===== src/rtl/w_counter_pkg.sv =====
// ----------------------------------------------------------------------------
// w_counter_pkg
// Shared constants for the w_updown_counter family:
//   - direction encodings for the 'up' input (DIR_UP / DIR_DOWN)
//   - legal bounds for the WIDTH and MODULUS parameters
//   - modulus_max(): largest legal MODULUS for a given WIDTH (2**WIDTH)
// ----------------------------------------------------------------------------
package w_counter_pkg;

  // Direction encodings for the 'up' input.
  localparam logic DIR_UP   = 1'b1;
  localparam logic DIR_DOWN = 1'b0;

  // Legal parameter bounds.
  localparam int     WIDTH_MIN   = 2;
  localparam int     WIDTH_MAX   = 32;
  localparam longint MODULUS_MIN = 2;

  // Largest legal modulus for a counter of the given width. A 64-bit
  // result is used because 2**32 does not fit in an int.
  function automatic longint modulus_max(input int width);
    return longint'(1) << width;
  endfunction

endpackage : w_counter_pkg


===== src/rtl/w_updown_counter.sv =====
// ----------------------------------------------------------------------------
// w_updown_counter
// Synchronous modulo-N up/down counter with parallel load and cascadable
// terminal count (74x190/74x169 style enable scheme).
//
// Parameters:
//   WIDTH    counter width in bits (2..32)
//   MODULUS  count length (2..2**WIDTH); q spans 0..MODULUS-1
//
// Ports:
//   cp   in   1      clock, all state changes on the rising edge
//   mr   in   1      synchronous active-high reset (highest priority)
//   cep  in   1      parallel count enable
//   cet  in   1      trickle count enable, also gates tc
//   pe   in   1      parallel load enable (beats counting)
//   up   in   1      direction, DIR_UP = increment, DIR_DOWN = decrement
//   d    in   WIDTH  parallel load data, clamped to MODULUS-1
//   q    out  WIDTH  registered count
//   ovf  out  1      sticky wrap flag (only with W_UPDOWN_COUNTER_OVF_EN)
//   tc   out  1      terminal count, combinational from q, cet and up
//
// Optional feature macro: W_UPDOWN_COUNTER_OVF_EN
//   When defined, the registered output ovf is present. It is set on any
//   counting edge that wraps (in either direction) and is cleared by mr or
//   pe. When undefined, neither the port nor its register exists.
//
// Cascading: wire tc of stage n to cet of stage n+1 and share cep; no glue
// logic is needed because tc already includes cet.
// ----------------------------------------------------------------------------
module w_updown_counter
  import w_counter_pkg::*;
#(
  parameter int     WIDTH   = 4,
  parameter longint MODULUS = 16
) (
  input  logic             cp,
  input  logic             mr,
  input  logic             cep,
  input  logic             cet,
  input  logic             pe,
  input  logic             up,
  input  logic [WIDTH-1:0] d,
  output logic [WIDTH-1:0] q,
`ifdef W_UPDOWN_COUNTER_OVF_EN
  output logic             ovf,
`endif
  output logic             tc
);

  // Largest count value. MODULUS-1 always fits in WIDTH bits, so comparing
  // d against Q_MAX is equivalent to d >= MODULUS without widening d.
  localparam logic [WIDTH-1:0] Q_MAX  = WIDTH'(MODULUS - 1);
  localparam logic [WIDTH-1:0] Q_ZERO = '0;
  localparam logic [WIDTH-1:0] Q_ONE  = WIDTH'(1);

  // Reject illegal parameterisations at elaboration time.
  if (WIDTH < WIDTH_MIN || WIDTH > WIDTH_MAX) begin : g_bad_width
    $error("w_updown_counter: WIDTH out of range");
  end
  if (MODULUS < MODULUS_MIN || MODULUS > modulus_max(WIDTH)) begin : g_bad_modulus
    $error("w_updown_counter: MODULUS out of range");
  end

  always_ff @(posedge cp) begin
    if (mr) begin
      q <= Q_ZERO;
`ifdef W_UPDOWN_COUNTER_OVF_EN
      ovf <= 1'b0;
`endif
    end else if (pe) begin
      // Out-of-range load data saturates so q never leaves 0..MODULUS-1.
      q <= (d > Q_MAX) ? Q_MAX : d;
`ifdef W_UPDOWN_COUNTER_OVF_EN
      ovf <= 1'b0;
`endif
    end else if (cep && cet) begin
      if (up == DIR_UP) begin
        if (q == Q_MAX) begin
          q <= Q_ZERO;
`ifdef W_UPDOWN_COUNTER_OVF_EN
          ovf <= 1'b1;
`endif
        end else begin
          q <= q + Q_ONE;
        end
      end else begin
        if (q == Q_ZERO) begin
          q <= Q_MAX;
`ifdef W_UPDOWN_COUNTER_OVF_EN
          ovf <= 1'b1;
`endif
        end else begin
          q <= q - Q_ONE;
        end
      end
    end
  end

  // Terminal count: last state in the current direction, qualified by cet
  // only (cep deliberately excluded so cascades ripple correctly).
  assign tc = cet & (((up == DIR_UP) & (q == Q_MAX)) | ((up == DIR_DOWN) & (q == Q_ZERO)));

endmodule : w_updown_counter

===== config.mk =====
export PLATFORM = asap7
export DESIGN_NAME = w_updown_counter
export DESIGN_NICKNAME = d
export VERILOG_FILES = /design/src/rtl/w_counter_pkg.sv /design/src/rtl/w_updown_counter.sv
export SDC_FILE = /design/constraint.sdc
export NUM_CORES = 1
export LEC_CHECK = 0
export BUFFER_PORTS_ARGS = -buffer_cell BUFx3_ASAP7_75t_R
export CAP_MARGIN = 10
export CORE_AREA = 0.8 0.8 4.9 5.1
export CORNER = BC
export DETAILED_ROUTE_END_ITERATION = 8
export DIE_AREA = 0 0 5.7 5.9
export SLEW_MARGIN = 5
export SYNTH_ARGS = -nofsm -noshare
export SYNTH_HDL_FRONTEND = slang
export SYNTH_SLANG_ARGS = --single-unit

===== constraint.sdc =====
# times in ps, capacitances in fF
create_clock -name cp -period 400 [get_ports cp]
set_clock_uncertainty 5 [all_clocks]
set_input_delay 80 -clock cp [delete_from_list [all_inputs] [get_ports cp]]
set_output_delay 80 -clock cp [all_outputs]
set_load 1 [all_outputs]

# Yosys cells after proc, flatten, opt, wreduce, memory -nomap -nowiden
# Cells that the tools add are included.
dict set report word_totals {
  wordCells 17
  ff_bits 4
  output_inout_bits 5
  in_bits 10
}
dict set report classes {
  add_sub_neg 2
  bitwise 5
  reduce_logical 3
  n_eq_ne 1
  n_mux 5
}
# cell n
set op_table {}
lappend op_table {{$mux W4} 5}
lappend op_table {{$add A4 B1 Y4 const B} 1}
lappend op_table {{$eq A4 B4 Y1 const B} 1}
lappend op_table {{$logic_not A4 Y1} 1}
lappend op_table {{$sub A4 B1 Y4 const B} 1}
lappend op_table {{$and A1 B1 Y1} 3}
lappend op_table {{$reduce_bool A2 Y1} 1}
lappend op_table {{$logic_and A1 B1 Y1} 1}
lappend op_table {{$not A1 Y1} 1}
lappend op_table {{$or A1 B1 Y1} 1}

# Logic depth before layout (Yosys ltp)
# Gate-level depths: netlist of run 1.
dict set report logic_depth {
  ltp_word 5
  ltp_mapped 5
  ltp_nobuf 4
}

# Worst setup path before layout of run 1
# No wires, ideal clock.
dict set report synth_timing {
  kind {input-to-output}
  from {input port up}
  to {output port tc}
  path_buffers 0
  t_arrival_ps 142.5
  slack_ps 172.5
  t_required_ps 315.0
  cell_stages 4
  path_cell_list {INVx1 > OR4x1 > NOR2x1 > OA21x2}
}
dict set report synth_via {
  elab_chain_len 4
  word_cells_on_any_way 5
  cone_classes {bitwise (5)}
}
# element line
set synth_lines {}
lappend synth_lines {{start, declared} w_updown_counter.sv:41} ;# input logic up,
lappend synth_lines {{$not A1 Y1} w_updown_counter.sv:101} ;# assign tc = cet & (((up == DIR_UP) & (q == Q_MAX)) | ((up == DIR_DOWN) & (q == Q_ZERO)));
lappend synth_lines {{$and A1 B1 Y1} w_updown_counter.sv:101}
lappend synth_lines {{$or A1 B1 Y1 (*)} w_updown_counter.sv:101}
lappend synth_lines {{$and A1 B1 Y1 (*)} w_updown_counter.sv:101}
lappend synth_lines {{end, declared} w_updown_counter.sv:47} ;# output logic tc
# Mark *: on every way between the ends. The rest lies on a longest branch, timed or not.

# Worst setup path in the final report of run 1
# Same ends and word-level chain as after synthesis.

==> results of run 1 <==
-- metrics by stage --
stage | setup WS, ps | hold slack, ps | util | area (µm²)
2_1_floorplan | 173 | 63.2 | - | 4.87
3_3_place_gp | 143 | 66.5 | 0.420 | 6.90
3_5_place_dp | 143 | 66.3 | 0.420 | 6.90
4_1_cts | 143 | 56.8 | 0.434 | 7.12
5_1_grt | 139 | 57.3 | 0.434 | 7.12
6_report | 143 | 57.1 | 0.434 | 7.12
-- layout make-up --
cell class	count	area, µm²
well taps	30	0.875
multi-input cells	31	3.27
flip-flops and latches	4	1.17
clock buffers	3	0.219
repair buffers	14	1.22
inverters	7	0.365
fillers	107	9.29
-- cell families (layout without fill, tap and decap cells) --
logic type | count (synthesis) | count (layout)
simple gates | 21 | 21
buf+inv | 8 | 24
compound gates | 7 | 7
flops | 4 | 4
xor+xnor | 3 | 3
-- synthesized netlist by cell type (2+ instances only) --
master | count | share of area
NOR2x1 | 5 | 0.090
AND4x1 | 3 | 0.063
OR4x1 | 4 | 0.084
INVx1 | 4 | 0.036
DFFHQNx1 | 4 | 0.24
OA21x2 | 3 | 0.063
XNOR2x2 | 2 | 0.066
AND3x1 | 3 | 0.054
AND2x2 | 2 | 0.036
INVx2 | 2 | 0.024
NAND2x1 | 2 | 0.036
-- power by group through the flow --
| stage | Clock, µW | Sequential [µW] | Combinational [µW] |
|---|---|---|---|
| after floorplan | 0 | 18.5 | 11.1 |
| after global placement | 0 | 18.7 | 17.0 |
| after detailed placement | 0 | 18.7 | 17.0 |
| after CTS | 17.0 | 18.4 | 17.1 |
| after global routing | 17.7 | 18.5 | 17.8 |
| final | 16.8 | 18.4 | 16.9 |
-- placed cells by master (no fill, tap or decap) --
cell	Yosys	final
AND2x2	2	2
AND3x1	3	3
AND4x1	3	3
AND5x1	1	1
AO221x1	1	1
AO22x1	1	1
AOI21x1	1	1
BUFx2	1	3
BUFx3	0	14
DFFHQNx1	4	4
INVx1	4	4
INVx2	2	2
INVx3	1	1
NAND2x1	2	2
NOR2x1	5	5
OA211x2	1	1
OA21x2	3	3
OR2x2	1	1
OR4x1	4	4
XNOR2x2	2	2
XOR2x2	1	1
-- path summary, 6_finish.rpt --
check,from,endpoint,slack [ps],cells past startpoint
setup / recovery,up,tc,143,6
hold / removal,mr,q[0]$_SDFFE_PP0P_,57,2
setup reg to reg,q[0]$_SDFFE_PP0P_,q[3]$_SDFFE_PP0P_,249,4
hold reg to reg,q[2]$_SDFFE_PP0P_,q[2]$_SDFFE_PP0P_,67,3
-- metal layers --
| metal | vias up | GRT usage | share of wire |
|---|---|---|---|
| M7 | - | 0 | 0 |
| M6 | 0 | 0 | 0 |
| M5 | 0 | 0.0250 | 0.050 |
| M4 | 11 | 0.0320 | 0.080 |
| M3 | 25 | 0.0700 | 0.41 |
| M2 | 217 | 0.0820 | 0.44 |
| M1 | 184 | - | - |
-- critical path, delay by kind of cell --
family | cells | cell delay [ps]
AND/OR/NAND/NOR | 2 | 44
buffers and inverters | 3 | 32
AO/OA/AOI/OAI | 1 | 16
==> metrics.md, run 1 <==
| Metric | Value |
|---|---|
| N_diodes | `0` |
| Worst setup SP type | `primary input` |
| Worst slew pin tran | `35.7 ps` |
| Post-Syn Area | `4.87 µm²` |
| Post-synth top flop | `DFFHQNx1` |
| Worst Hold Class | `in2reg` |
| WS Path Type | `in2out` |
| Drt pass-1 iters | `2` |
| Drt via density | `4.91` |
| Final Power | `52.1 µW` |
| Grt total ovfl | `0` |
| Worst EP required | `315 ps` |
| Post-synthesis adder-cell area fraction | `0` |
| Maxcap violations | `0` |
| Final Critical Period | `257 ps` |
| Die area | `33.6 µm²` |
| Slowest CP cell | `OR4x1` |
| CTS Buffer Depth | `2` |
| Mean post-synth cell area | `0.113 µm²` |
| Via count | `437` |
| DRT M2 WL | `44 µm` |
| Initial Utilization | `0.297` |
| Status | `finished clean` |
| Die Span X | `5.70 µm` |
| I/O pin total | `15` |
| Largest family of logic cells by synthesized area | `simple AND/OR/NAND/NOR gates` |
| Post-synthesis xor/xnor area fraction | `0.0988` |
| Count of final setup violators | `0` |
| WL/cell | `1.12 µm` |
| Critical-path maximum fanout | `4` |
| Register area share after synthesis | `0.240` |
| Yosys warnings | `1` |
| Arr. time, crit path | `172 ps` |
| CTS clk-pin slew, worst paths | `7 ps` |
| Largest register FFs | `4` |
| Placed insts | `86` |
| WL M4 | `8 µm` |
| I/O Buffers | `14` |
| CTS H-Tree Depth | `1` |
| Post-route DRC | `0` |
| Final ANT Viol Nets | `0` |
| Slew margin rel. | `0.888` |
| Final Non-Filler Cells | `89` |
| Final worst path period share | `0.643` |
| Biggest register | `q` |
| Core Region | `16.4 µm²` |
| VDD IR max | `1.41 mV` |
| GRT Overall Usage | `0.0420` |
| Critical path endpoint category | `output port` |
| # rows | `15` |
| Post-CTS Setup Repair Bufs | `0` |
| First-pass GRT wire length | `167 µm` |
| Synthesized flop and latch total | `4` |
| Die height | `5.90 µm` |
| CTS tree | `built` |
| Cts hold-fix bufs | `0` |
| RSZ-0062 raised after global routing | `false` |
| Area added between synthesis and finish | `46.1%` |
| M3 WL | `41 µm` |
| Lkg Pwr | `0.00434 µW` |
| Resized Gates After CTS | `0` |
| Clock sink count | `4` |
| Initial DRC count | `8` |
| Critical path, cell by cell | `BUFx3 -> INVx1 -> OR4x1 -> NOR2x1 -> OA21x2 -> BUFx3` |
| Clk Latency, worst-skew pair | `26 ps` |
| Int Pwr | `36.6 µW` |
| Fin. Hold Viols | `0` |
| Cell mode on critical path | `BUFx3` |
| HPWL after detailed placement | `82.2 µm` |
| PD cells | `7320 nW/µm²` |
| Switching component of the power | `15.5 µW` |
| Sw Ratio | `0.297` |
| Simple-gate share of the synthesized area | `0.404` |
| Combinational Power Share | `0.325` |
| Proportion of layout cells with a drive suffix above 1 | `0.508` |
| Post-Syn Nets | `53` |
| Clock Power Share | `0.322` |
| CP max stage delay | `34 ps` |
| Fmax | `3.89 GHz` |
| Sequential Power Share | `0.353` |
| Final WL | `100 µm` |
| CTS root buffer | `BUFx2` |
| Routability cong. | `0.458` |
| Compound-cell area share of the yosys netlist | `0.168` |
| Synth unique cells | `20` |
| CTS buffer count | `3` |
| Setup TNS | `0 ps` |
| Async set-reset flop share out of synthesis | `0` |
| Number of global-route vias before repair | `429` |
| Largest regs | `q x4` |
| Slew Viols, Final | `0` |
| Largest net degree at the start of global routing | `9` |
| Final nets | `71` |
| Synth Instances | `43` |
Power figures use the tool's default switching activity.
==> run 2: changes to the inputs <==
==> constraint.sdc (replaced) <==
# times in ps, capacitances in fF
create_clock -name cp -period 220 [get_ports cp]
set_clock_uncertainty 5 [all_clocks]
set_input_delay 44 -clock cp [delete_from_list [all_inputs] [get_ports cp]]
set_output_delay 44 -clock cp [all_outputs]
set_load 1 [all_outputs]
==> run 2 against run 1 <==
Via count grew 2.3%. Total power grew 80%. Routed wire length shrank 5.0%. Worst hold slack lost 36 ps. Global-route usage shrank 0.15 points. Combinational power grew 82%. Sequential share of layout area is the same. Largest cell class unchanged.
==> metrics.md, run 2 (same netlist as run 1, synthesis figures left out) <==
| Metric | Value |
|---|---|
| Status | `finished clean (unchanged)` |
| Final nets | `71 (unchanged)` |
| Area added between synthesis and finish | `46.1% (unchanged)` |
| Maxcap violations | `0 (unchanged)` |
| Area after DPL | `6.90 µm² (unchanged)` |
| I/O pin total | `15 (unchanged)` |
| CTS tree | `built (unchanged)` |
| Lkg Pwr | `0.00434 µW (unchanged)` |
| CTS clk-pin slew, worst paths | `7 ps (about the same)` |
| Slew margin rel. | `0.888 (about the same)` |
| Most frequent cells in the layout | `BUFx3, NOR2x1, INVx1, OR4x1, DFFHQNx1 (unchanged)` |
| Final Critical Period | `207 ps` |
| Worst Hold Class | `in2reg (unchanged)` |
| Critical path endpoint category | `output port (unchanged)` |
| CTS Buffer Depth | `2 (unchanged)` |
| Number of global-route vias before repair | `442 (was 429)` |
| Count of final setup violators | `0 (unchanged)` |
| Largest net degree at the start of global routing | `9 (unchanged)` |
| GRT Overall Usage | `0.0404 (was 0.0420)` |
| Fin. Hold Viols | `0 (unchanged)` |
| # rows | `15 (unchanged)` |
| HPWL after detailed placement | `76.5 µm (was 82.2 µm)` |
| Slew Viols, Final | `0 (unchanged)` |
| Post-CTS Setup Repair Bufs | `0 (unchanged)` |
| Worst EP required | `171 ps (was 315 ps)` |
| Initial Utilization | `0.297 (unchanged)` |
| Arr. time, crit path | `158 ps (was 172 ps)` |
| Post-route DRC | `0 (unchanged)` |
| Die area | `33.6 µm² (unchanged)` |
| Largest regs | `q x4 (unchanged)` |
| CTS root buffer | `BUFx2 (unchanged)` |
| CTS H-Tree Depth | `1 (unchanged)` |
| Biggest register | `q (unchanged)` |
| Clk Latency, worst-skew pair | `26 ps (about the same)` |
| N_diodes | `0 (unchanged)` |
| Final ANT Viol Nets | `0 (unchanged)` |
| Worst setup SP type | `register (was primary input)` |
| Final WL | `95 µm (was 100 µm)` |
| First-pass GRT wire length | `165 µm (was 167 µm)` |
| Largest register FFs | `4 (unchanged)` |
| Via count | `447 (was 437)` |
| CTS buffer count | `3 (unchanged)` |
| Cts hold-fix bufs | `0 (unchanged)` |
| Resized Gates After CTS | `0 (unchanged)` |
| Die Span X | `5.70 µm (unchanged)` |
| Routability cong. | `0.458 (unchanged)` |
| Drt pass-1 iters | `2 (unchanged)` |
| Grt total ovfl | `0 (unchanged)` |
| Core Region | `16.4 µm² (unchanged)` |
| Critical-path maximum fanout | `4 (unchanged)` |
| Most common cell after layout, fill and taps aside | `BUFx3 (unchanged)` |
| Final worst path period share | `0.939` |
| Worst slew pin tran | `35.9 ps (was 35.7 ps)` |
| Fmax | `4.84 GHz` |
| Initial DRC count | `3 (was 8)` |
| Clock sink count | `4 (unchanged)` |
| VDD IR max | `2.54 mV (was 1.41 mV)` |
| RSZ-0062 raised after global routing | `false (unchanged)` |
| I/O Buffers | `14 (unchanged)` |
| Drt via density | `5.02 (was 4.91)` |
| WS Path Type | `reg2out (was in2out)` |
| Proportion of layout cells with a drive suffix above 1 | `0.508 (unchanged)` |
| WL/cell | `1.07 µm (was 1.12 µm)` |
| PD cells | `13200 nW/µm² (was 7320 nW/µm²)` |
| Setup TNS | `0 ps (unchanged)` |
| Die height | `5.90 µm (unchanged)` |
| Final Cell Area | `7.12 µm² (unchanged)` |
[run 2: routing by layer]
| layer | track usage | part of all wire | wire length [µm] |
|---|---|---|---|
| M7 | 0 | 0 | 0 |
| M2 | 0.0721 | 0.39 | 37 |
| M6 | 0 | 0 | 0 |
| M3 | 0.0720 | 0.42 | 40 |
| M4 | 0.0369 | 0.12 | 11 |
| M5 | 0.0197 | 0.053 | 5 |
[run 2: worst max-delay path, cell delays in order, from the launching register on]
cell      delay (ps)
DFFHQNx1          48
INVx3             10
OR4x1             35
NOR2x1             9
OA21x2            16
BUFx3             12
[run 2: cell type report]
type	count	area, µm²
Clock buffer	3	0.219
Fill cell	93	9.29
Sequential cell	4	1.17
Multi-Input combinational cell	31	3.27
Timing Repair Buffer	14	1.22
Inverter	7	0.365
Tap cell	30	0.875
[run 2: final timing paths]
kind / to / startpoint / slack, ps / depth (start not counted)
max reg2reg: q[3]$_SDFFE_PP0P_ / q[0]$_SDFFE_PP0P_ / 69 / 4
min reg2reg: q[2]$_SDFFE_PP0P_ / q[2]$_SDFFE_PP0P_ / 66 / 3
min: q[0]$_SDFFE_PP0P_ / mr / 21 / 2
max: tc / q[0]$_SDFFE_PP0P_ / 13 / 5
[run 2: power by group]
part	switching (µW)	total (µW)	internal, µW
sequential	2.86	33.4	30.5
clock	11.6	29.6	18.0
combinational	12.8	30.8	18.1
[run 2: metrics by stage]
step                instances  worst slack, ps  power [µW]   util  hold WS (ps)
global placement           86             35.0        64.8  0.420          48.6
finish                     89             13.4        93.7  0.434          21.2
floorplan                  43             56.5        53.8      -          35.3
detailed placement         86             34.7        64.8  0.420          48.5
global route               89             6.98        98.3  0.434          20.1
CTS                        89             12.8        94.8  0.434          20.9
==> run 3: changes to the inputs <==
--- a/config.mk
+++ b/config.mk
@@ -5,7 +5,7 @@
 export SDC_FILE = /design/constraint.sdc
 export NUM_CORES = 1
 export LEC_CHECK = 0
-export BUFFER_PORTS_ARGS = -buffer_cell BUFx3_ASAP7_75t_R
+export BUFFER_PORTS_ARGS = -buffer_cell BUFx2_ASAP7_75t_R
 export CAP_MARGIN = 10
 export CORE_AREA = 0.8 0.8 4.9 5.1
 export CORNER = BC
==> run 3 against run 2 <==
Routed wire length unchanged. Largest cell class unchanged. Combinational power down 7.5%. Via count fell by 1.6%. Register-to-register slack hardly changed. Count of clock-buffer cells in the layout is the same. Clock power decreased by 2%. Final area is 2.9% lower. First-iteration DRC count increased to 2.7 times the previous value.
==> metrics.md, run 3 (same netlist as run 1, synthesis figures left out) <==
| Metric | Value |
|---|---|
| Status | `finished clean (unchanged)` |
| N_diodes | `0 (unchanged)` |
| CTS tree | `built (unchanged)` |
| Largest net degree at the start of global routing | `9 (unchanged)` |
| Final ANT Viol Nets | `0 (unchanged)` |
| Critical path endpoint category | `output port (unchanged)` |
| Initial Utilization | `0.297 (unchanged)` |
| Clock Power Share | `0.319 (was 0.315)` |
| I/O pin total | `15 (unchanged)` |
| Drt pass-1 iters | `2 (unchanged)` |
| Maxcap violations | `0 (unchanged)` |
| Final Power | `90.7 µW (was 93.7 µW)` |
| Cts hold-fix bufs | `0 (unchanged)` |
| Die area | `33.6 µm² (unchanged)` |
| Most common cell after layout, fill and taps aside | `BUFx2 (was BUFx3)` |
| Most frequent cells in the layout | `BUFx2, NOR2x1, INVx1, OR4x1, DFFHQNx1 (was BUFx3, NOR2x1, INVx1, OR4x1, DFFHQNx1)` |
| Post-route DRC | `0 (unchanged)` |
| Worst Hold Class | `in2reg (unchanged)` |
| # rows | `15 (unchanged)` |
| CTS H-Tree Depth | `1 (unchanged)` |
| CTS root buffer | `BUFx2 (unchanged)` |
| Initial DRC count | `8 (was 3)` |
| Combinational Power Share | `0.314 (was 0.329)` |
| Critical-path maximum fanout | `4 (unchanged)` |
| Slowest CP cell | `DFFHQNx1 (unchanged)` |
| Core Region | `16.4 µm² (unchanged)` |
| Fin. Hold Viols | `0 (unchanged)` |
| Worst setup SP type | `register (unchanged)` |
| First-pass GRT wire length | `160 µm (was 165 µm)` |
| Final nets | `71 (unchanged)` |
| Largest regs | `q x4 (unchanged)` |
| Hold path cells | `2 (unchanged)` |
| PD cells | `13100 nW/µm² (was 13200 nW/µm²)` |
| Int Pwr | `64.2 µW (was 66.5 µW)` |
| Sw Ratio | `0.292 (was 0.291)` |
| Worst slew pin tran | `36.4 ps (was 35.9 ps)` |
| Final WL | `95 µm (unchanged)` |
| Fmax | `4.83 GHz (was 4.84 GHz)` |
| GRT Overall Usage | `0.0393 (was 0.0404)` |
| CTS Buffer Depth | `2 (unchanged)` |
| WS Path Type | `reg2out (unchanged)` |
| CP delay by family, top | `flip-flops (unchanged)` |
| Via count | `440 (was 447)` |
| Routability cong. | `0.458 (unchanged)` |
| Final worst path period share | `0.941 (was 0.939)` |
| Setup TNS | `0 ps (unchanged)` |
| Die height | `5.90 µm (unchanged)` |
| Biggest register | `q (unchanged)` |
| Proportion of layout cells with a drive suffix above 1 | `0.508 (unchanged)` |
| Switching component of the power | `26.5 µW (was 27.2 µW)` |
| Hold Path Sink | `q[0]$_SDFFE_PP0P_ (unchanged)` |
| Worst EP required | `171 ps (about the same)` |
| CP max stage delay | `48 ps (about the same)` |
| Resized Gates After CTS | `0 (unchanged)` |
| CTS clk-pin slew, worst paths | `7 ps (about the same)` |
| Clock sink count | `4 (unchanged)` |
| RSZ-0062 raised after global routing | `false (unchanged)` |
| Count of final setup violators | `0 (unchanged)` |
| HPWL after detailed placement | `80.4 µm (was 76.5 µm)` |
| Slew margin rel. | `0.886 (was 0.888)` |
| Slew Viols, Final | `0 (unchanged)` |
| Worst r2r path cells | `4 (unchanged)` |
| CTS buffer count | `3 (unchanged)` |
| Sequential Power Share | `0.368 (was 0.356)` |
| Largest register FFs | `4 (unchanged)` |
| Drt via density | `4.94 (was 5.02)` |
| VDD IR max | `2.03 mV (was 2.54 mV)` |
| Core Util, Final | `0.421 (was 0.434)` |
| Area after DPL | `6.69 µm² (was 6.90 µm²)` |
| Final Critical Period | `207 ps (about the same)` |
| Critical path, cell by cell | `INVx3 -> OR4x1 -> NOR2x1 -> OA21x2 -> BUFx2 (was INVx3 -> OR4x1 -> NOR2x1 -> OA21x2 -> BUFx3)` |
| Die Span X | `5.70 µm (unchanged)` |
| I/O Buffers | `14 (unchanged)` |
| Hold Crit Start | `mr (unchanged)` |
| Number of global-route vias before repair | `452 (was 442)` |
| Final Cell Area | `6.91 µm² (was 7.12 µm²)` |
| Arr. time, crit path | `158 ps (about the same)` |
| Grt total ovfl | `0 (unchanged)` |
| Post-CTS Setup Repair Bufs | `0 (unchanged)` |
| WL/cell | `1.07 µm (unchanged)` |
| Area added between synthesis and finish | `41.9% (was 46.1%)` |
| Worst R2R Start | `q[0]$_SDFFE_PP0P_ (unchanged)` |
| Lkg Pwr | `0.00401 µW (was 0.00434 µW)` |
| Worst R2R Setup Slack | `70 ps (was 69 ps)` |
| Buf+Inv Stages, Crit Path | `2 (unchanged)` |
| FF-to-FF End | `q[3]$_SDFFE_PP0P_ (unchanged)` |
| Fin Hold WS | `24.1 ps (was 21.2 ps)` |
| Clk Latency, worst-skew pair | `25 ps (was 26 ps)` |
-- run 3: power groups by stage --
stage	Combinational [µW]	Clock [µW]	Sequential (µW)
4_1_cts	28.8	29.3	33.4
6_report	28.5	28.9	33.4
3_5_place_dp	28.7	0	33.8
2_1_floorplan	20.1	0	33.7
5_1_grt	30.2	31.1	33.5
3_3_place_gp	28.5	0	33.9
-- run 3: worst max path at each step --
stage                                  from  end  slack, ps  depth (start not counted)
after CTS                 q[0]$_SDFFE_PP0P_   tc         13                          5
after detailed placement                 up   tc         31                          6
after global placement                   up   tc         31                          6
after global routing      q[0]$_SDFFE_PP0P_   tc          6                          5
after floorplan           q[0]$_SDFFE_PP0P_   tc         57                          4
final                     q[0]$_SDFFE_PP0P_   tc         13                          5
-- run 3: final cells by class --
type | instances | area [µm²]
fillers | 102 | 9.49
multi-input cells | 31 | 3.27
clock buffers | 3 | 0.219
flip-flops and latches | 4 | 1.17
repair buffers | 14 | 1.02
well taps | 30 | 0.875
inverters | 7 | 0.365
-- run 3: through the flow --
| step | worst slack [ps] | instances |
|---|---|---|
| 5_1_grt | 6.31 | 89 |
| 3_3_place_gp | 31.1 | 86 |
| 4_1_cts | 12.8 | 89 |
| 6_report | 13.1 | 89 |
| 3_5_place_dp | 31.0 | 86 |
| 2_1_floorplan | 56.5 | 43 |
-- run 3: worst register-to-register path, stage by stage (launching register included) --
cell and delay, ps:
DFFHQNx1 48, INVx3 11, OR4x1 35, AND5x1 23, OR4x1 24
-- run 3: layer usage --
metal | up-vias | global-route usage | routed length [µm]
M7 | - | 0 | 0
M6 | 0 | 0 | 0
M5 | 2 | 0.0381 | 7
M4 | 11 | 0.0160 | 8
M3 | 24 | 0.0680 | 39
M2 | 219 | 0.0742 | 39
M1 | 184 | - | -
